<file path="config.mk">
export PLATFORM = asap7
export DESIGN_NAME = stream_dest_router_flat
export DESIGN_NICKNAME = d
export VERILOG_FILES = /design/src/rtl/stream_dest_router_pkg.sv /design/src/rtl/stream_dest_router_if.sv /design/src/rtl/stream_dest_router_hold_reg.sv /design/src/rtl/stream_dest_router.sv /design/src/flat_wrapper.sv
export SDC_FILE = /design/constraint.sdc
export NUM_CORES = 1
export LEC_CHECK = 0
export BUFFER_PORTS_ARGS = -buffer_cell BUFx2_ASAP7_75t_R
export CORE_ASPECT_RATIO = 0.75
export CORE_MARGIN = 2
export CORE_UTILIZATION = 50
export CORNER = TC
export CTS_CLUSTER_DIAMETER = 20
export DETAILED_ROUTE_END_ITERATION = 7
export PLACE_DENSITY = 0.9
export SETUP_SLACK_MARGIN = 15.0
export SYNTH_ARGS = -nofsm -noshare
export SYNTH_HDL_FRONTEND = slang
export SYNTH_HIERARCHICAL = 1
export SYNTH_MINIMUM_KEEP_SIZE = 0
export SYNTH_SLANG_ARGS = --single-unit
export TNS_END_PERCENT = 50
</file>
<file path="constraint.sdc">
# times in ps, capacitances in fF
create_clock -name clk -period 345 [get_ports clk]
set_input_delay 17.25 -clock clk [delete_from_list [all_inputs] [get_ports clk]]
set_output_delay 17.25 -clock clk [all_outputs]
set_load 10 [all_outputs]
</file>
<file path="src/rtl/stream_dest_router_pkg.sv">
// Shared definitions for the stream crossbar slave-side router: FSM state encoding
// and default widths common to the crossbar blocks.
package stream_dest_router_pkg;

    localparam int DEF_T_DATA_WIDTH = 8;
    localparam int DEF_M_DATA_COUNT = 3;
    localparam int DEF_T_DEST_WIDTH = $clog2(DEF_M_DATA_COUNT);

    typedef enum logic [1:0] {
        ST_IDLE = 2'd0,  // no packet open
        ST_BUSY = 2'd1,  // route latched, packet in flight
        ST_DROP = 2'd2   // discarding a packet with an out-of-range destination
    } router_state_e;

endpackage

</file>
<file path="src/rtl/stream_dest_router_if.sv">
// Bundle of the router's stream input, arbiter handshake and master-side data signals.
// The slave modport is the router's view; master is the view of whatever drives it.
interface stream_dest_router_if
    import stream_dest_router_pkg::*;
#(
    parameter int T_DATA_WIDTH = DEF_T_DATA_WIDTH,
    parameter int M_DATA_COUNT = DEF_M_DATA_COUNT,
    parameter int T_DEST_WIDTH = DEF_T_DEST_WIDTH
);
    logic [T_DATA_WIDTH-1:0] s_data_i;
    logic [T_DEST_WIDTH-1:0] s_dest_i;
    logic                    s_last_i;
    logic                    s_valid_i;
    logic                    s_ready_o;
    logic [M_DATA_COUNT-1:0] req_o;
    logic [M_DATA_COUNT-1:0] last_o;
    logic [M_DATA_COUNT-1:0] grant_i;
    logic [M_DATA_COUNT-1:0] m_ready_i;
    logic [T_DATA_WIDTH-1:0] m_data_o;
    logic                    m_last_o;
    logic                    m_valid_o;
    logic                    drop_o;

    modport slave (
        input  s_data_i, s_dest_i, s_last_i, s_valid_i, grant_i, m_ready_i,
        output s_ready_o, req_o, last_o, m_data_o, m_last_o, m_valid_o, drop_o
    );

    modport master (
        output s_data_i, s_dest_i, s_last_i, s_valid_i, grant_i, m_ready_i,
        input  s_ready_o, req_o, last_o, m_data_o, m_last_o, m_valid_o, drop_o
    );
endinterface

</file>
<file path="src/rtl/stream_dest_router_hold_reg.sv">
// One-entry {data,last} holding register with load/unload; load wins over unload so an
// accept and a fire in the same cycle refill the entry without a bubble.
module stream_hold_reg #(
    parameter int T_DATA_WIDTH = 8
) (
    input  logic                    clk,
    input  logic                    rst,
    input  logic                    load_i,
    input  logic                    unload_i,
    input  logic [T_DATA_WIDTH-1:0] data_i,
    input  logic                    last_i,
    output logic                    valid_o,
    output logic [T_DATA_WIDTH-1:0] data_o,
    output logic                    last_o
);
    logic                    valid_q, valid_d;
    logic [T_DATA_WIDTH-1:0] data_q,  data_d;
    logic                    last_q,  last_d;

    always_comb begin
        valid_d = valid_q;
        data_d  = data_q;
        last_d  = last_q;
        if (load_i) begin
            valid_d = 1'b1;
            data_d  = data_i;
            last_d  = last_i;
        end else if (unload_i) begin
            valid_d = 1'b0;
        end
    end

    // NOTE: the data bits are reset too, so m_data_o reads zero during and after reset.
    always_ff @(posedge clk or posedge rst) begin
        if (rst) begin
            valid_q <= 1'b0;
            data_q  <= '0;
            last_q  <= 1'b0;
        end else begin
            // NOTE: non-blocking so every register samples the pre-edge values.
            valid_q <= valid_d;
            data_q  <= data_d;
            last_q  <= last_d;
        end
    end

    assign valid_o = valid_q;
    assign data_o  = data_q;
    assign last_o  = last_q;
endmodule

</file>
<file path="src/rtl/stream_dest_router.sv">
// Slave-port router: latches the destination from a packet's first beat, requests that
// master's arbiter, and presents the held beat until the arbiter grants and the master takes it.
module stream_dest_router
    import stream_dest_router_pkg::*;
#(
    parameter int T_DATA_WIDTH = DEF_T_DATA_WIDTH,
    parameter int M_DATA_COUNT = DEF_M_DATA_COUNT,
    parameter int T_DEST_WIDTH = DEF_T_DEST_WIDTH
) (
    input logic                 clk,
    input logic                 rst,
    stream_dest_router_if.slave bus
);
    localparam logic [T_DEST_WIDTH:0] DEST_LIMIT = M_DATA_COUNT[T_DEST_WIDTH:0];

    router_state_e           state_q, state_d;
    logic [T_DEST_WIDTH-1:0] dest_q, dest_d;
    logic                    closed_q, closed_d;
    logic                    drop_q, drop_d;

    logic                    hold_valid, hold_last;
    logic [T_DATA_WIDTH-1:0] hold_data;
    logic [M_DATA_COUNT-1:0] dest_oh;
    logic                    grant_sel, ready_sel, fire;
    logic                    s_ready, accept, dest_ok, load;

    always_comb begin
        for (int i = 0; i < M_DATA_COUNT; i++) begin
            dest_oh[i] = (dest_q == T_DEST_WIDTH'(i));
        end
    end

    // Reduction through the one-hot keeps the select safe for any dest_q encoding.
    assign grant_sel = |(bus.grant_i & dest_oh);
    assign ready_sel = |(bus.m_ready_i & dest_oh);
    assign fire      = hold_valid & grant_sel & ready_sel;
    assign dest_ok   = {1'b0, bus.s_dest_i} < DEST_LIMIT;

    always_comb begin
        s_ready = 1'b0;
        unique case (state_q)
            ST_IDLE: s_ready = 1'b1;
            ST_BUSY: s_ready = (!hold_valid || fire) && !(hold_valid && hold_last) && !closed_q;
            ST_DROP: s_ready = 1'b1;
            default: s_ready = 1'b0;
        endcase
    end

    assign accept = bus.s_valid_i & bus.s_ready_o;

    // NOTE: every output of this block gets a default first, so no latch is inferred.
    always_comb begin
        state_d  = state_q;
        dest_d   = dest_q;
        closed_d = closed_q;
        drop_d   = 1'b0;
        load     = 1'b0;
        unique case (state_q)
            ST_IDLE: begin
                if (accept) begin
                    if (dest_ok) begin
                        dest_d   = bus.s_dest_i;
                        load     = 1'b1;
                        closed_d = bus.s_last_i;
                        state_d  = ST_BUSY;
                    end else begin
                        drop_d = 1'b1;
                        if (!bus.s_last_i) state_d = ST_DROP;
                    end
                end
            end
            ST_BUSY: begin
                if (accept) begin
                    load     = 1'b1;
                    closed_d = bus.s_last_i;
                end else if (fire && hold_last) begin
                    closed_d = 1'b0;
                    state_d  = ST_IDLE;
                end
            end
            ST_DROP: begin
                if (accept && bus.s_last_i) state_d = ST_IDLE;
            end
            default: state_d = ST_IDLE;
        endcase
    end

    always_ff @(posedge clk or posedge rst) begin
        if (rst) begin
            state_q  <= ST_IDLE;
            dest_q   <= '0;
            closed_q <= 1'b0;
            drop_q   <= 1'b0;
        end else begin
            state_q  <= state_d;
            dest_q   <= dest_d;
            closed_q <= closed_d;
            drop_q   <= drop_d;
        end
    end

    stream_hold_reg #(
        .T_DATA_WIDTH(T_DATA_WIDTH)
    ) u_hold (
        .clk     (clk),
        .rst     (rst),
        .load_i  (load),
        .unload_i(fire),
        .data_i  (bus.s_data_i),
        .last_i  (bus.s_last_i),
        .valid_o (hold_valid),
        .data_o  (hold_data),
        .last_o  (hold_last)
    );

    // Ready is forced low while reset is held; everything else is already zero from the registers.
    assign bus.s_ready_o = s_ready & ~rst;
    assign bus.req_o     = (state_q == ST_BUSY) ? dest_oh : '0;
    assign bus.last_o    = (state_q == ST_BUSY && hold_valid && hold_last) ? dest_oh : '0;
    assign bus.m_valid_o = hold_valid & grant_sel;
    assign bus.m_data_o  = hold_data;
    assign bus.m_last_o  = hold_last;
    assign bus.drop_o    = drop_q;
endmodule
</file>
<file path="src/flat_wrapper.sv">
// flat-port wrapper written by rule: the top's interface ports become plain ports
module stream_dest_router_flat import stream_dest_router_pkg::*;
#(
    parameter int T_DATA_WIDTH = DEF_T_DATA_WIDTH,
    parameter int M_DATA_COUNT = DEF_M_DATA_COUNT,
    parameter int T_DEST_WIDTH = DEF_T_DEST_WIDTH
)
  (clk, rst, bus_s_data_i, bus_s_dest_i, bus_s_last_i, bus_s_valid_i, bus_grant_i, bus_m_ready_i, bus_s_ready_o, bus_req_o, bus_last_o, bus_m_data_o, bus_m_last_o, bus_m_valid_o, bus_drop_o);
  stream_dest_router_if #(.T_DATA_WIDTH(T_DATA_WIDTH), .M_DATA_COUNT(M_DATA_COUNT), .T_DEST_WIDTH(T_DEST_WIDTH)) bus_i ();
  input logic clk;
  input logic rst;
  input wire logic [$bits(bus_i.s_data_i)-1:0] bus_s_data_i;
  input wire logic [$bits(bus_i.s_dest_i)-1:0] bus_s_dest_i;
  input wire logic [$bits(bus_i.s_last_i)-1:0] bus_s_last_i;
  input wire logic [$bits(bus_i.s_valid_i)-1:0] bus_s_valid_i;
  input wire logic [$bits(bus_i.grant_i)-1:0] bus_grant_i;
  input wire logic [$bits(bus_i.m_ready_i)-1:0] bus_m_ready_i;
  output wire logic [$bits(bus_i.s_ready_o)-1:0] bus_s_ready_o;
  output wire logic [$bits(bus_i.req_o)-1:0] bus_req_o;
  output wire logic [$bits(bus_i.last_o)-1:0] bus_last_o;
  output wire logic [$bits(bus_i.m_data_o)-1:0] bus_m_data_o;
  output wire logic [$bits(bus_i.m_last_o)-1:0] bus_m_last_o;
  output wire logic [$bits(bus_i.m_valid_o)-1:0] bus_m_valid_o;
  output wire logic [$bits(bus_i.drop_o)-1:0] bus_drop_o;
  assign bus_i.s_data_i = bus_s_data_i;
  assign bus_i.s_dest_i = bus_s_dest_i;
  assign bus_i.s_last_i = bus_s_last_i;
  assign bus_i.s_valid_i = bus_s_valid_i;
  assign bus_i.grant_i = bus_grant_i;
  assign bus_i.m_ready_i = bus_m_ready_i;
  assign bus_s_ready_o = bus_i.s_ready_o;
  assign bus_req_o = bus_i.req_o;
  assign bus_last_o = bus_i.last_o;
  assign bus_m_data_o = bus_i.m_data_o;
  assign bus_m_last_o = bus_i.m_last_o;
  assign bus_m_valid_o = bus_i.m_valid_o;
  assign bus_drop_o = bus_i.drop_o;
  stream_dest_router #(.T_DATA_WIDTH(T_DATA_WIDTH), .M_DATA_COUNT(M_DATA_COUNT), .T_DEST_WIDTH(T_DEST_WIDTH)) u_core (.clk(clk), .rst(rst), .bus(bus_i));
endmodule
</file>
-- Word-level counts from Yosys, hierarchy flattened
Cells that the tools add are included.
- register bits after elaboration: 16
- input bits: 20
- output and inout bits: 18
- word-level logic and storage cells: 71
- $lt $le $gt $ge: 1
- equality and inequality tests: 11
- muxes and demuxes: 24
- bitwise gates (word level): 7
- reductions and logical operators: 21
- operator list (kind ; number):
    $mux 1 ; 12
    $mux 2 ; 6
    $ne 2x1->1 const B ; 4
    $logic_and 1x1->1 ; 7
    $and 3x3->3 ; 2
    $mux 3 ; 2
    $pmux 1 s2 ; 3
    $pmux 2 s3 ; 1
    $reduce_or 3->1 ; 2
    $reduce_and 5->1 ; 1
    $and 1x1->1 ; 4
    $eq 2x1->1 const B ; 2
    $eq 2x2->1 const B ; 2
    $logic_not 2->1 ; 2
    $reduce_and 4->1 ; 1
    $reduce_bool 2->1 ; 2
    $logic_not 1->1 ; 3
    $ne 3x1->1 const B ; 1
    $ne 3x2->1 const B ; 1
    $reduce_and 3->1 ; 1
    $lt 2x2->1 const B ; 1
    $ne 2x2->1 const B ; 1
    $reduce_or 2->1 ; 1
    $logic_or 1x1->1 ; 1
    $not 1->1 ; 1

-- Longest topological paths before layout
Gate-level depths: netlist of the first run.
- depth in word-level cells: 14
- depth in mapped cells: 10
- gate-level depth less buffers: 9

-- Hierarchy
Netlist of the first run, hierarchy kept.
- by module, submodules not included (module ; times used ; cells each ; area an instance (sq um) ; sequential area each (sq um)):
    stream_dest_router ; 1 ; 60 ; 7.363 ; 2.274
    stream_hold_reg ; 1 ; 43 ; 6.386 ; 3.791

-- Least setup slack after synthesis of the first run
No wires, ideal clock.
- kind: register to register
- start point: reg u_core.u_hold.last_q, in the netlist u_core/u_hold/last_o
- end point: reg u_core.u_hold.data_q[0], in the netlist u_core/u_hold/data_o[0]
- library setup time: 18.8 ps
- arrival time: 320.1 ps
- data required time: 326.2 ps
- path slack: 6.1 ps
- cell stages (with the launch flop): 10
- path buffers: 1
- period minus slack after synthesis: 338.9 ps
- cell sequence: DFFASRHQNx1 -> INVx1 -> INVx1 -> OA211x2 -> AO32x1 -> AO31x2 -> AND3x2 -> INVx5 -> BUFx6f -> OA21x2
- longest elaborated chain between the ends: 9
- elaborated cells on any way between the ends: 10
- those cells by class: 4 x mux; 2 x bitwise; 4 x reduce/logical
- ends and longest elaborated chain (item ; line ; RTL):
    from (decl) ; stream_dest_router_hold_reg.sv:18 ; logic last_q, last_d;
    from (signal assigned) ; stream_dest_router_hold_reg.sv:43 ; last_q <= last_d;
    $logic_and 1x1->1 * ; stream_dest_router.sv:43 ; ST_BUSY: s_ready = (!hold_valid || fire) && !(hold_valid && hold_last) && !closed_q;
    $logic_not 1->1 * ; stream_dest_router.sv:43 ;
    $logic_and 1x1->1 * (2 in a row) ; stream_dest_router.sv:43 ;
    $pmux 1 s2 * ; stream_dest_router.sv:41 ; unique case (state_q)
    $and 1x1->1 * ; stream_dest_router.sv:117 ; assign bus.s_ready_o = s_ready & ~rst;
    $and 1x1->1 * ; stream_dest_router.sv:49 ; assign accept = bus.s_valid_i & bus.s_ready_o;
    $mux 1, on equally long branches ; stream_dest_router.sv:73, stream_dest_router.sv:60 ;
    $pmux 1 s2 * ; stream_dest_router.sv:58 ; unique case (state_q)
    via u_core.load ; stream_dest_router.sv:25 ; logic s_ready, accept, dest_ok, load;
    to (signal assigned) ; stream_dest_router_hold_reg.sv:42 ; data_q <= data_d;
    to (decl) ; stream_dest_router_hold_reg.sv:17 ; logic [T_DATA_WIDTH-1:0] data_q, data_d;
Mark *: on every way through the listed nets, which the timed path passes. The rest lies on a longest branch.
A chain may end at the register's enable or synchronous reset.

-- Worst setup path after layout of the first run
- start point: reg u_core.dest_q[1]
- end point: out bus_s_ready_o
- longest elaborated chain between the ends: 10
- elaborated cells on any way between the ends: 14
- those cells by class: 2 x eq/ne; 1 x mux; 5 x bitwise; 6 x reduce/logical
- ends and longest elaborated chain (item ; line ; RTL):
    from (decl) ; stream_dest_router.sv:17 ; logic [T_DEST_WIDTH-1:0] dest_q, dest_d;
    from (signal assigned) ; stream_dest_router.sv:96 ; dest_q <= dest_d;
    $eq 2x1->1, or another cell as far along ; stream_dest_router.sv:29 ; dest_oh[i] = (dest_q == T_DEST_WIDTH'(i));
    $and 3x3->3 ; stream_dest_router.sv:34 ; assign grant_sel = |(bus.grant_i & dest_oh);
    $reduce_or 3->1 ; stream_dest_router.sv:34 ;
    $and 1x1->1 ; stream_dest_router.sv:36 ; assign fire = hold_valid & grant_sel & ready_sel;
    $and 1x1->1 * ; stream_dest_router.sv:36 ;
    via u_core.fire ; stream_dest_router.sv:24 ; logic grant_sel, ready_sel, fire;
    $logic_or 1x1->1 * ; stream_dest_router.sv:43 ;
    $logic_and 1x1->1 * (2 in a row) ; stream_dest_router.sv:43 ;
    $pmux 1 s2 * ; stream_dest_router.sv:41 ;
    $and 1x1->1 * ; stream_dest_router.sv:117 ;
    to (decl) ; flat_wrapper.sv:18 ; output wire logic [$bits(bus_i.s_ready_o)-1:0] bus_s_ready_o;
Marked as above.

==> results summary, run 1 <==
The run finished with clean final reports. The critical path's largest stage delay came out at about 85 ps. The fraction of synthesis flops using an asynchronous set or reset pin came out at 100%.

The TritonCTS sink count is 16. For the pin with the worst max-slew slack, the measured transition is 86.6 ps. Power spread over the standard cell area amounts to 21300 nW/µm². Sorting the synthesized cells by how often they occur yields INVx1_ASAP7_75t_R, DFFASRHQNx1_ASAP7_75t_R, NAND2x1_ASAP7_75t_R, OA21x2_ASAP7_75t_R, AND3x1_ASAP7_75t_R.

The clock insertion delay at the later pin of the skew report came out at 44 ps. The largest delay contributor family on the critical path is compound AO/OA/AOI/OAI gates. The final period demand of the worst path is between 300 and 400 ps. In this run the count of I/O pins placed on the die edge is 38. After routing the design area is just under 20 µm². Together, buffers and inverters on the worst path number 1.

The number of max-cap violations is 0. On the final layout, the worst clock skew is between 4 and 5 ps. The sum of overflow across all layers after global routing came out at 0. The final layout contains routed wiring with a total length of ~320 µm.

The overall via count from detail_route came out at approximately 1200. The kind of end point of the critical path is a primary output. The die area came out at ~86 µm².

The detail-routed net length per standard cell came out at between 1.5 and 2 µm. Counting cells, the worst reg-to-reg path comes to 9. Setup repair after global routing could not meet its margin everywhere. The total DRC errors in the routed layout came out at 0.

The cell area that synthesis handed to floorplanning was about 14 µm². The number of input and output port buffers inserted came out at 37. The final total negative setup slack is 0 ps. The post-layout utilization of the core is between 70% and 80%. The data required time at the worst endpoint came out at between 300 and 400 ps. The clock passes through at most 2 buffers. After synthesis, flip-flops and latches occupy between 40% and 50% of the total area.

Clock-pin slew was measured on the worst setup and hold paths at 28 ps. The maximum fanout along the worst path came out at 7. The number of nets in the finished design is 196. A synthesized cell averages about 0.13 µm². The flop and latch count out of synthesis is 16. The placer's final routability congestion estimate came out at approximately 0.48. The top cell type's share of synthesized area came out at 44.1%. The clock tree from TritonCTS is done. The root buffer cell chosen for the clock tree is BUFx2_ASAP7_75t_R. Setup violations remaining at the end of the flow were counted as 0. STA classifies the critical path startpoint as a flop. The count of H-tree levels built during CTS came out at 1.

The first global-routing pass estimated roughly 500 µm of wire. The initial standard-cell utilization of the core came out at 53.1%. The detailed placement HPWL came out at around 260 µm. The via count of the first global-routing pass came out at about 1100. The number of clock buffers added by TritonCTS is 3. The violation count after the first detailed-routing iteration is 11. OpenSTA, run right after detailed placement, puts the worst setup slack at around 33 ps. Setup slack on the critical path of the routed design comes to around 18 ps. The worst endpoint data arrival time is just over 300 ps. Measured along the x axis, the die boundary spans a little over 10 µm. The first-pass detailed-route iteration total is 2.

The most used flip-flop cell after synthesis is DFFASRHQNx1_ASAP7_75t_R. The worst ir drop on vdd came out at approximately 4300 µV. Summed over all instances, the cell type with the most area after synthesis is DFFASRHQNx1_ASAP7_75t_R. The height of the die is approximately 8.5 µm. The final worst-path cycle share is between 90% and 100%. The average via count per standard cell came out at about 5.7.

The area of the core is approximately 26 µm². Among all stages on the critical path, the largest delay is contributed by DFFASRHQNx1_ASAP7_75t_R. The worst flop-to-flop path endpoint is u_core/u_hold/data_o[1]$_DFFE_PP0P_. The Yosys warning count is 34.

The worst hold path belongs to the class input port to async pin. The total count of max-transition violations in the final report was 0. The overall global routing resource usage is under 10%. The number of hold violations in the final report is 0.

The slack of the worst reg-to-reg path is between 15 and 20 ps. The largest net degree at the start of global routing came out at 20. INVx1_ASAP7_75t_R is the most common cell in the netlist. The unique cell type count in the Yosys netlist came out at 19. In this run the cell area measured after placement is about 18 µm². The number of diodes is 0. The leakage power came out at 14.6 nW. The critical path goes through AND2x4, AO21x1, OA211x2, AND2x4, OA21x2, OA21x2, BUFx6f. In the post-synthesis netlist, the biggest area contributors are DFFASRHQNx1_ASAP7_75t_R, OA21x2_ASAP7_75t_R, NAND2x1_ASAP7_75t_R. The startpoint identified for the worst register-to-register timing path is u_core/dest_q[1]$_DFFE_PP0P_.

The maximum frequency from static timing analysis came out at a little over 3000 MHz. The number of placement rows is 16. The count of nets left with antenna violations once routing finished came out at 0. The number of standard cells after synthesis came out at 103. The setup path with the least slack is of type flop to primary output. The fraction of final layout cells sized beyond drive strength 1 is about half. The worst-case headroom to the max-slew limit is approximately 73%.

From synthesis to final layout, the design area changed by 42.5%.
[layout make-up]
cell class                      instances  area [µm²]
Inverter                               19       0.904
Tap cell                               32       0.933
Clock buffer                            4       0.394
Timing Repair Buffer                   57        4.32
Multi-Input combinational cell         63        6.28
Fill cell                             115        6.30
Tie cell                               16       0.700
Sequential cell                        16        6.07
[registers in the layout (all words and copies together), names as in the netlist]
signal,count
u_core/u_hold/valid_o,1
u_core/dest_q,2
u_core/closed_q,1
u_core/bus.drop_o,1
u_core/u_hold/data_o,8
u_core/u_hold/last_o,1
u_core/state_q,2
[layer usage]
| layer | up-vias | track usage [%] | wire length, µm |
|---|---|---|---|
| M4 | 33 | 1.33 | 30 |
| M7 | - | 0 | 0 |
| M1 | 462 | - | - |
| M3 | 100 | 8.59 | 141 |
| M6 | 0 | 0 | 0 |
| M2 | 583 | 9.13 | 100 |
| M5 | 0 | 3.43 | 43 |
[where the power goes]
part | switching (mW) | total (mW) | internal, mW
sequential | 0.0228 | 0.111 | 0.0884
clock | 0.0169 | 0.0355 | 0.0186
combinational | 0.168 | 0.270 | 0.102
[cells in the final DEF (no fill, tap or decap), types with 2 or more instances in the layout]
master / count
BUFx2_ASAP7_75t_R: 53
INVx1_ASAP7_75t_R: 17
DFFASRHQNx1_ASAP7_75t_R: 16
TIEHIx1_ASAP7_75t_R: 16
NAND2x1_ASAP7_75t_R: 14
OA21x2_ASAP7_75t_R: 13
AND3x1_ASAP7_75t_R: 11
BUFx3_ASAP7_75t_R: 6
AO21x1_ASAP7_75t_R: 5
OAI21x1_ASAP7_75t_R: 5
OA211x2_ASAP7_75t_R: 3
AND2x2_ASAP7_75t_R: 2
AND2x4_ASAP7_75t_R: 2
OR2x2_ASAP7_75t_R: 2
[how the worst max path moves through the flow]
| stage | startpoint | to | cells after the start |
|---|---|---|---|
| after detailed placement | u_core/dest_q[1]$_DFFE_PP0P_ | u_core/u_hold/data_o[5]$_DFFE_PP0P_ | 8 |
| final | u_core/dest_q[1]$_DFFE_PP0P_ | bus_s_ready_o | 7 |
| after global placement | u_core/dest_q[1]$_DFFE_PP0P_ | u_core/u_hold/data_o[4]$_DFFE_PP0P_ | 8 |
| after CTS | u_core/dest_q[1]$_DFFE_PP0P_ | bus_s_ready_o | 7 |
| after global routing | u_core/dest_q[1]$_DFFE_PP0P_ | u_core/u_hold/data_o[1]$_DFFE_PP0P_ | 9 |
| after floorplan | u_core/u_hold/last_o$_DFFE_PP0P_ | u_core/u_hold/last_o$_DFFE_PP0P_ | 9 |
[logic make-up after synthesis]
| kind of cell | Yosys count | share of synthesized area (%) |
|---|---|---|
| AND/OR/NAND/NOR | 34 | 22.8 |
| AO/OA/AOI/OAI | 29 | 22.8 |
| buffers and inverters | 22 | 9.65 |
| flip-flops | 16 | 44.1 |
| other | 2 | 0.636 |
[what timing repair did]
item / in CTS / in global routing
hold endpoints to repair: 23 / 0
endpoints found under the setup margin: 1 / 8
setup buffers: 2 / 2
pin swaps: 1 / 3
hold buffers: 14 / 0
gates resized for setup: 3 / 1
[stage by stage]
stage	hold slack (ps)	power [mW]	instances
2_1_floorplan	16.8	0.333	117
6_report	4.33	0.417	207
3_5_place_dp	30.9	0.367	185
4_1_cts	3.84	0.413	205
3_3_place_gp	29.5	0.363	185
5_1_grt	4.39	0.430	207
[tightest hold or removal path, stage by stage]
cell and delay (ps):
BUFx2_ASAP7_75t_R 15, BUFx2_ASAP7_75t_R 18, INVx1_ASAP7_75t_R 36
Power figures use the tool's default switching activity.
==> run 2, diff against run 1 <==
--- a/config.mk
+++ b/config.mk
@@ -8,11 +8,11 @@
 export BUFFER_PORTS_ARGS = -buffer_cell BUFx2_ASAP7_75t_R
 export CORE_ASPECT_RATIO = 0.75
 export CORE_MARGIN = 2
-export CORE_UTILIZATION = 50
+export CORE_UTILIZATION = 40
 export CORNER = TC
 export CTS_CLUSTER_DIAMETER = 20
 export DETAILED_ROUTE_END_ITERATION = 7
-export PLACE_DENSITY = 0.9
+export PLACE_DENSITY = 0.79
 export SETUP_SLACK_MARGIN = 15.0
 export SYNTH_ARGS = -nofsm -noshare
 export SYNTH_HDL_FRONTEND = slang
==> constraint.sdc (replaced) <==
# times in ps, capacitances in fF
create_clock -name clk -period 280 [get_ports clk]
set_input_delay 14 -clock clk [delete_from_list [all_inputs] [get_ports clk]]
set_output_delay 14 -clock clk [all_outputs]
set_load 10 [all_outputs]
==> results summary, run 2 (synthesis results as in run 1) <==
The flow ran to the end, but the final reports show violations. The checks that failed: negative hold slack, negative setup slack. The worst endpoint data arrival time came out at between 300 and 400 ps. For this design, the sink count on the clock tree is 16. The detailed-routed wire length on M4 is ~27 µm. The first TritonRoute pass finished after 2 iterations.

The total count of max-transition violations in the final report is 0. The sequential cells in the finished layout cover a total of roughly 6.1 µm². The area growth from synthesis to layout is 56.8%. Clock tree synthesis selected as its root buffer the cell BUFx2_ASAP7_75t_R. The leakage power is approximately 18 nW. The height of the die is ~9.1 µm.

The count of H-tree levels built during CTS is 1. The routed wire length on M3 came out at 181 µm. The via count of the first global-routing pass came out at between 1000 and 1500. The first-pass GRT wire length came out at about 580 µm.

STA classifies the critical path startpoint as a flop. The clock buffer count from CTS is 3. After detailed routing, the average wire length per cell comes to roughly 1.6 µm. The maximum clock skew at final layout came out at between 4 and 5 ps.

Hold timing on the final database bottoms out at a slack of -0.374 ps. The total overflow left after global routing is 0. The maximum buffer depth of the clock tree came out at 2. The final period demand of the worst path is about 320 ps. The number of diodes came out at 0. The post-layout utilization of the core came out at 66.3%.

Summing all placed instances gives a cell area of ~19 µm². The placed cell count came out at slightly below 200. After detailed routing, the wire length on M2 is 117 µm. For this run, the total global-route usage over all layers was measured as under 10%. The worst ir drop on vdd is roughly 6100 µV. The placer's final routability congestion estimate came out at between 0.4 and 0.5. The violation count after the first detailed-routing iteration is 36. The data required time at the worst endpoint is ~270 ps. The finished layout holds about 230 standard cells, fillers aside. The total DRC errors in the routed layout is 0. The final worst-path cycle share is 113%. The die area is a little under 100 µm². For this design the top-level I/O count stands at 38.

The initial utilization of the core area, before any placement, comes to between 40% and 50%. The critical path class is flop to primary output. The footprint of the multi-input gates came out at about 6.5 µm². The library cells used most frequently in the layout, excluding fill and tap cells, are BUFx2_ASAP7_75t_R, BUFx3_ASAP7_75t_R, INVx1_ASAP7_75t_R, DFFASRHQNx1_ASAP7_75t_R, TIEHIx1_ASAP7_75t_R. The wire length reported by the detailed router came out at 362 µm. At the placement stage, the worst setup path has a slack of -6.92 ps. Setup repair after global routing could not meet its margin everywhere.

The clock tree from TritonCTS is done. The power per cell area is ~26000 nW/µm². The number of nets in the finished design came out at 210.

The number of hold violations in the final report came out at 1. The worst-margin pin slew is about 80 ps. The post-layout total power is 0.565 mW. The min-delay analysis places its worst path in the category input port to async pin. The worst-case headroom to the max-slew limit came out at between 70% and 80%. The area of the core came out at roughly 33 µm². The library cell used most frequently in the layout, excluding fill and tap cells, is BUFx2_ASAP7_75t_R. The clock slew seen by the registers of the worst setup and hold paths is 30 ps. The detailed placement HPWL came out at ~270 µm. The overall via count from detail_route is between 1000 and 1500. The maximum fanout along the worst path came out at 6. The count of fill cells added during filler insertion is between 100 and 150. The worst setup path is captured at a primary output.

The antenna violation net count after detailed routing is 0. The register with the most flip-flops in the layout has 8 of them. The area of all placed cells without fillers is approximately 22 µm². The number of placement rows is 18. Across all setup checks in the final design, the least slack found is -37.2 ps.

Setup total negative slack on the finished layout was measured at -262 ps. The maximum frequency from static timing analysis came out at between 3000 and 4000 MHz. The final setup violation count is 12. The clock insertion delay at the later pin of the skew report came out at around 45 ps. Max-cap violations in this run came to 0.

Entering global routing, the biggest net connects 11 pins. The die is roughly 11 µm wide. The fraction of final layout cells sized beyond drive strength 1 came out at a little under three fifths. The average via count per standard cell came out at about 5.6. The number of input and output port buffers inserted is 37.
==> run 2: cell types whose count changed in the layout (fill, tap and decap cells not counted), moves of 2 or more <==
| cell | change |
|---|---|
| NAND2x1_ASAP7_75t_R | -2 |
| NAND2x2_ASAP7_75t_R | +2 |
| BUFx6f_ASAP7_75t_R | +4 |
| INVx4_ASAP7_75t_R | +2 |
| BUFx2_ASAP7_75t_R | -4 |
| BUFx3_ASAP7_75t_R | +12 |
==> run 2: layout make-up <==
| cell class | count | area share [%] |
|---|---|---|
| clock buffer | 4 | 1.83 |
| tie | 16 | 3.25 |
| sequential | 16 | 28.1 |
| timing repair buffer | 69 | 26.2 |
| timing repair inverter | 2 | 0.811 |
| inverter | 19 | 4.53 |
| tap | 36 | 4.87 |
| multi-input combinational | 63 | 30.4 |
==> run 2: critical path, cell delays in order (launching register included) <==
cell and delay, ps:
DFFASRHQNx1_ASAP7_75t_R 81, AND2x4_ASAP7_75t_R 30, AO21x1_ASAP7_75t_R 21, OA211x2_ASAP7_75t_R 34, AND2x4_ASAP7_75t_R 22, OA21x2_ASAP7_75t_R 23, OA21x2_ASAP7_75t_R 25, BUFx6f_ASAP7_75t_R 23
==> run 2: worst paths after layout <==
check                                                    start                             endpoint  slack (ps)  cells after the start
min reg2reg                u_core/u_hold/data_o[1]$_DFFE_PP0P_  u_core/u_hold/data_o[1]$_DFFE_PP0P_          67                      2
min in group clk                               bus_s_data_i[3]  u_core/u_hold/data_o[3]$_DFFE_PP0P_           3                      3
max                               u_core/dest_q[1]$_DFFE_PP0P_                        bus_s_ready_o         -37                      7
max reg2reg                       u_core/dest_q[1]$_DFFE_PP0P_  u_core/u_hold/data_o[2]$_DFFE_PP0P_         -27                      9
min                                                        rst  u_core/u_hold/data_o[3]$_DFFE_PP0P_        -0.4                      3
max in group asynchronous                                  rst          u_core/bus.drop_o$_DFF_PP0_         221                      5
==> run 2: power by group <==
group	switching, mW	internal [mW]
clock network	0.0220	0.0230
registers	0.0249	0.109
logic	0.226	0.161
==> run 2: per-layer routing <==
metal	vias to the layer above	track usage, %	share of wire, %
M1	490	-	-
M4	38	1.31	7.5
M2	638	9.20	32
M5	0	2.97	9.9
M7	-	0	0
M3	86	9.93	50
M6	0	0	0
==> run 2: timing repair <==
action | 4_1_cts | 5_1_grt
cloned | 2 | 0
hold buffers | 14 | 0
pin swaps | 7 | 8
setup buffers | 6 | 0
resized for setup | 18 | 0
hold endpoints to repair | 22 | 0
endpoints found under the setup margin | 18 | 17
==> run 3, diff against run 2 <==
--- a/config.mk
+++ b/config.mk
@@ -16,7 +16,5 @@
 export SETUP_SLACK_MARGIN = 15.0
 export SYNTH_ARGS = -nofsm -noshare
 export SYNTH_HDL_FRONTEND = slang
-export SYNTH_HIERARCHICAL = 1
-export SYNTH_MINIMUM_KEEP_SIZE = 0
 export SYNTH_SLANG_ARGS = --single-unit
 export TNS_END_PERCENT = 50
==> results summary, run 3 <==
In the final timing run, aggregate negative setup slack is -32.2 ps. The first-pass GRT wire length came out at roughly 570 µm. The post-layout worst setup margin came out at -29.3 ps. The cell area reported after detailed placement came out at 19.8 µm². The top cell type's share of synthesized area is 42.4%. The worst setup path is captured at a primary output. The flow ran to the end, but the final reports show violations. TritonCTS created 3 clock buffers. Summed over all layers, the routed wires come to between 300 and 400 µm. The largest area contributor in the synthesized netlist is DFFASRHQNx1_ASAP7_75t_R. In the routed design, unresolved DRC markers number 0.

The critical path is of the flop to primary output type. In this run switching power makes up between 40% and 50% of total power. Of the cells placed in the final design, the portion with a size suffix greater than 1 is between 50 and 60%. The final layout contains 209 nets. For this design the top-level I/O count stands at 38. Dividing the detail-routed via count by the number of cells gives 5.57. The detailed placement HPWL came out at between 300 and 400 µm. The maximum frequency from static timing analysis came out at approximately 3200 MHz. The combinational group share of total power came out at around 70%. The count of H-tree levels built during CTS came out at 1. The worst ir drop on vdd is between 5000 and 6000 µV.

The number of max-cap violations is 0. The portion of the post-synthesis area used by sequential elements came out at 42.4%. The checks that failed: negative setup slack. The final worst-path cycle share is 110%. The worst endpoint data arrival time is slightly below 300 ps.

The count of nets left with antenna violations once routing finished came out at 0. Leaving out fill and tap cells, the most frequent cell in the layout is BUFx2_ASAP7_75t_R. Setup repair after global routing could not meet its margin everywhere.

The violation count after the first detailed-routing iteration is 6. Yosys attributes the largest share of cell area to DFFASRHQNx1_ASAP7_75t_R, OA211x2_ASAP7_75t_R, INVx1_ASAP7_75t_R. The number of standard cells after synthesis came out at roughly 110. The most common cell in the synthesized netlist is INVx1_ASAP7_75t_R. The overall via count from detail_route came out at roughly 1200.

The worst hold path belongs to the class input port to flop. Clock-pin slew was measured on the worst setup and hold paths at between 20 and 30 ps. After synthesis the netlist holds a flip-flop and latch count of 16.

The die area came out at between 100 and 150 µm². For this run, the detailed router's first-pass iteration total came to 2. The core region is between 30 and 40 µm².

The final period demand of the worst path is about 310 ps. The number of input and output port buffers inserted came out at 37. The detail-routed net length per standard cell is between 1.5 and 2 µm.

The cell-internal power is 0.303 mW. The clock network is responsible for 7.7% of the overall power. The post-layout total power came out at about 0.58 mW. The critical register-to-register path startpoint is u_core.dest_q[1]$_DFFE_PP0P_. The total count of max-transition violations in the final report is 0.

The root buffer cell chosen for the clock tree is BUFx2_ASAP7_75t_R. The layout overhead on the synthesized area came out at 51.8%. The netlist uses 19 different library cells. The detailed-routing wirelength on M2 is roughly 120 µm. The maximum buffer depth of the clock tree came out at 2. The mean area per synthesized cell is 0.132 µm². The routed wire length on M3 came out at around 190 µm. 0 antenna diodes ended up in the layout. In this run the core area contains 18 standard-cell rows. The clock drives 16 sinks. Measured along the x axis, the die boundary spans 10.9 µm. The power per cell area is 26600 nW/µm². After synthesis the cells add up to around 14 µm².

At the worst endpoint, the required time is 266 ps. The worst hold path startpoint is bus_s_data_i[3]. The clock tree from TritonCTS is done.

The most used flip-flop cell after synthesis is DFFASRHQNx1_ASAP7_75t_R. The later pin in the worst-skew pair is clocked with a latency of 45 ps. The height of the die is roughly 9 µm. In this run the power spent charging and discharging nets is 0.274 mW. The sum of overflow across all layers after global routing is 0.

The final setup violation count came out at 3. The number of hold violations in the final report is 0. The Yosys warning count came out at 1.

Routability-driven placement finished with a final weighted congestion of around 0.51. The worst-margin pin slew came out at between 60 and 70 ps. The initial standard-cell utilization of the core is a little over two fifths. The leakage power came out at approximately 18 nW. The worst-case headroom to the max-slew limit is between 80% and 90%. The overall global routing resource usage is roughly 4.3%. The maximum clock skew at final layout is 4.50 ps.

The launch point of the worst path is u_core.dest_q[1]$_DFFE_PP0P_. Entering global routing, the biggest net connects 17 pins. The fraction of power consumed by sequential logic came out at a little under a quarter. After detailed routing, the M4 layer carries roughly 25 µm of wire. In the layout the commonest cells are BUFx2_ASAP7_75t_R, INVx1_ASAP7_75t_R, BUFx3_ASAP7_75t_R. The area of all placed cells without fillers is approximately 22 µm². Ranked by instance count, the synthesized netlist is headed by INVx1_ASAP7_75t_R, DFFASRHQNx1_ASAP7_75t_R, OA211x2_ASAP7_75t_R, AOI21x1_ASAP7_75t_R. The via count of the first global-routing pass is roughly 1200. The fraction of synthesis flops using an asynchronous set or reset pin is 100%. The worst setup path is launched from a flop.

The register with the most flip-flops in the layout has 8 of them. Along the worst path, the maximum fanout reaches 4.
-- run 3: repair_timing --
| action | 4_1_cts | 5_1_grt |
|---|---|---|
| hold buffers | 7 | 0 |
| gates resized for setup | 16 | 4 |
| pin swaps | 1 | 3 |
| endpoints found under the setup margin | 16 | 17 |
| hold endpoints to repair | 4 | 0 |
| setup buffers | 3 | 3 |
| gates cloned | 0 | 0 |
-- run 3: layout make-up --
| class | count | area (µm²) |
|---|---|---|
| flip-flops and latches | 16 | 6.07 |
| clock buffers | 4 | 0.394 |
| repair buffers | 64 | 5.53 |
| well taps | 36 | 1.05 |
| tie cells | 16 | 0.700 |
| multi-input cells | 63 | 6.85 |
| inverters | 25 | 1.11 |
| fillers | 173 | 11.4 |
-- run 3: cells by family (layout without fill, tap and decap cells) --
logic type	Yosys count	count (layout)	synth area share, %
other	1	16	0.306
AOI/OAI and AO/OA	38	38	29.2
buffers and inverters	28	93	10.7
and+or+nand+nor	25	25	17.3
DFF	16	16	42.4
-- run 3: stage by stage --
step	std cells	hold WS, ps	utilization, %	setup WS, ps
2_1_floorplan	123	24.7	-	-7.36
3_3_place_gp	208	19.5	59.7	9.28
3_5_place_dp	208	19.5	59.7	5.48
4_1_cts	222	1.82	64.7	-30.3
5_1_grt	224	1.38	65.6	-39.0
6_report	224	1.87	65.6	-29.3
-- run 3: worst paths after layout --
kind | depth (start not counted) | endpoint | slack, ps
worst max-delay path | 7 | bus_s_ready_o | -29
worst min-delay path | 4 | u_core.u_hold.data_o[3]$_DFFE_PP0P_ | 2
worst max register to register | 8 | u_core.u_hold.last_o$_DFFE_PP0P_ | -2
worst min register to register | 1 | u_core.u_hold.data_o[2]$_DFFE_PP0P_ | 57
max in group asynchronous | 5 | u_core.dest_q[0]$_DFFE_PP0P_ | 221
min in group asynchronous | 5 | u_core.state_q[0]$_DFFE_PP0P_ | 24
-- run 3: power by group through the flow --
stage / logic [mW] / clock network, mW / registers [mW]
after detailed placement: 0.350 / 0 / 0.136
after CTS: 0.387 / 0.0446 / 0.134
after global placement: 0.347 / 0 / 0.135
final: 0.399 / 0.0442 / 0.134
after floorplan: 0.256 / 0 / 0.140
after global routing: 0.411 / 0.0462 / 0.136
-- run 3: worst max-delay path, cell delays in order, from the launching register on --
cell	delay, ps
DFFASRHQNx1_ASAP7_75t_R	73
BUFx3_ASAP7_75t_R	28
AO21x1_ASAP7_75t_R	21
OA211x2_ASAP7_75t_R	36
AO21x1_ASAP7_75t_R	27
AO21x1_ASAP7_75t_R	23
AND2x2_ASAP7_75t_R	20
BUFx6f_ASAP7_75t_R	22
-- run 3: metal layers --
layer  share of wire, %  GRT usage, %
M5                  7.9          2.32
M7                    0             0
M4                  7.0          1.26
M6                    0             0
M3                   52          9.34
M2                   32          8.06
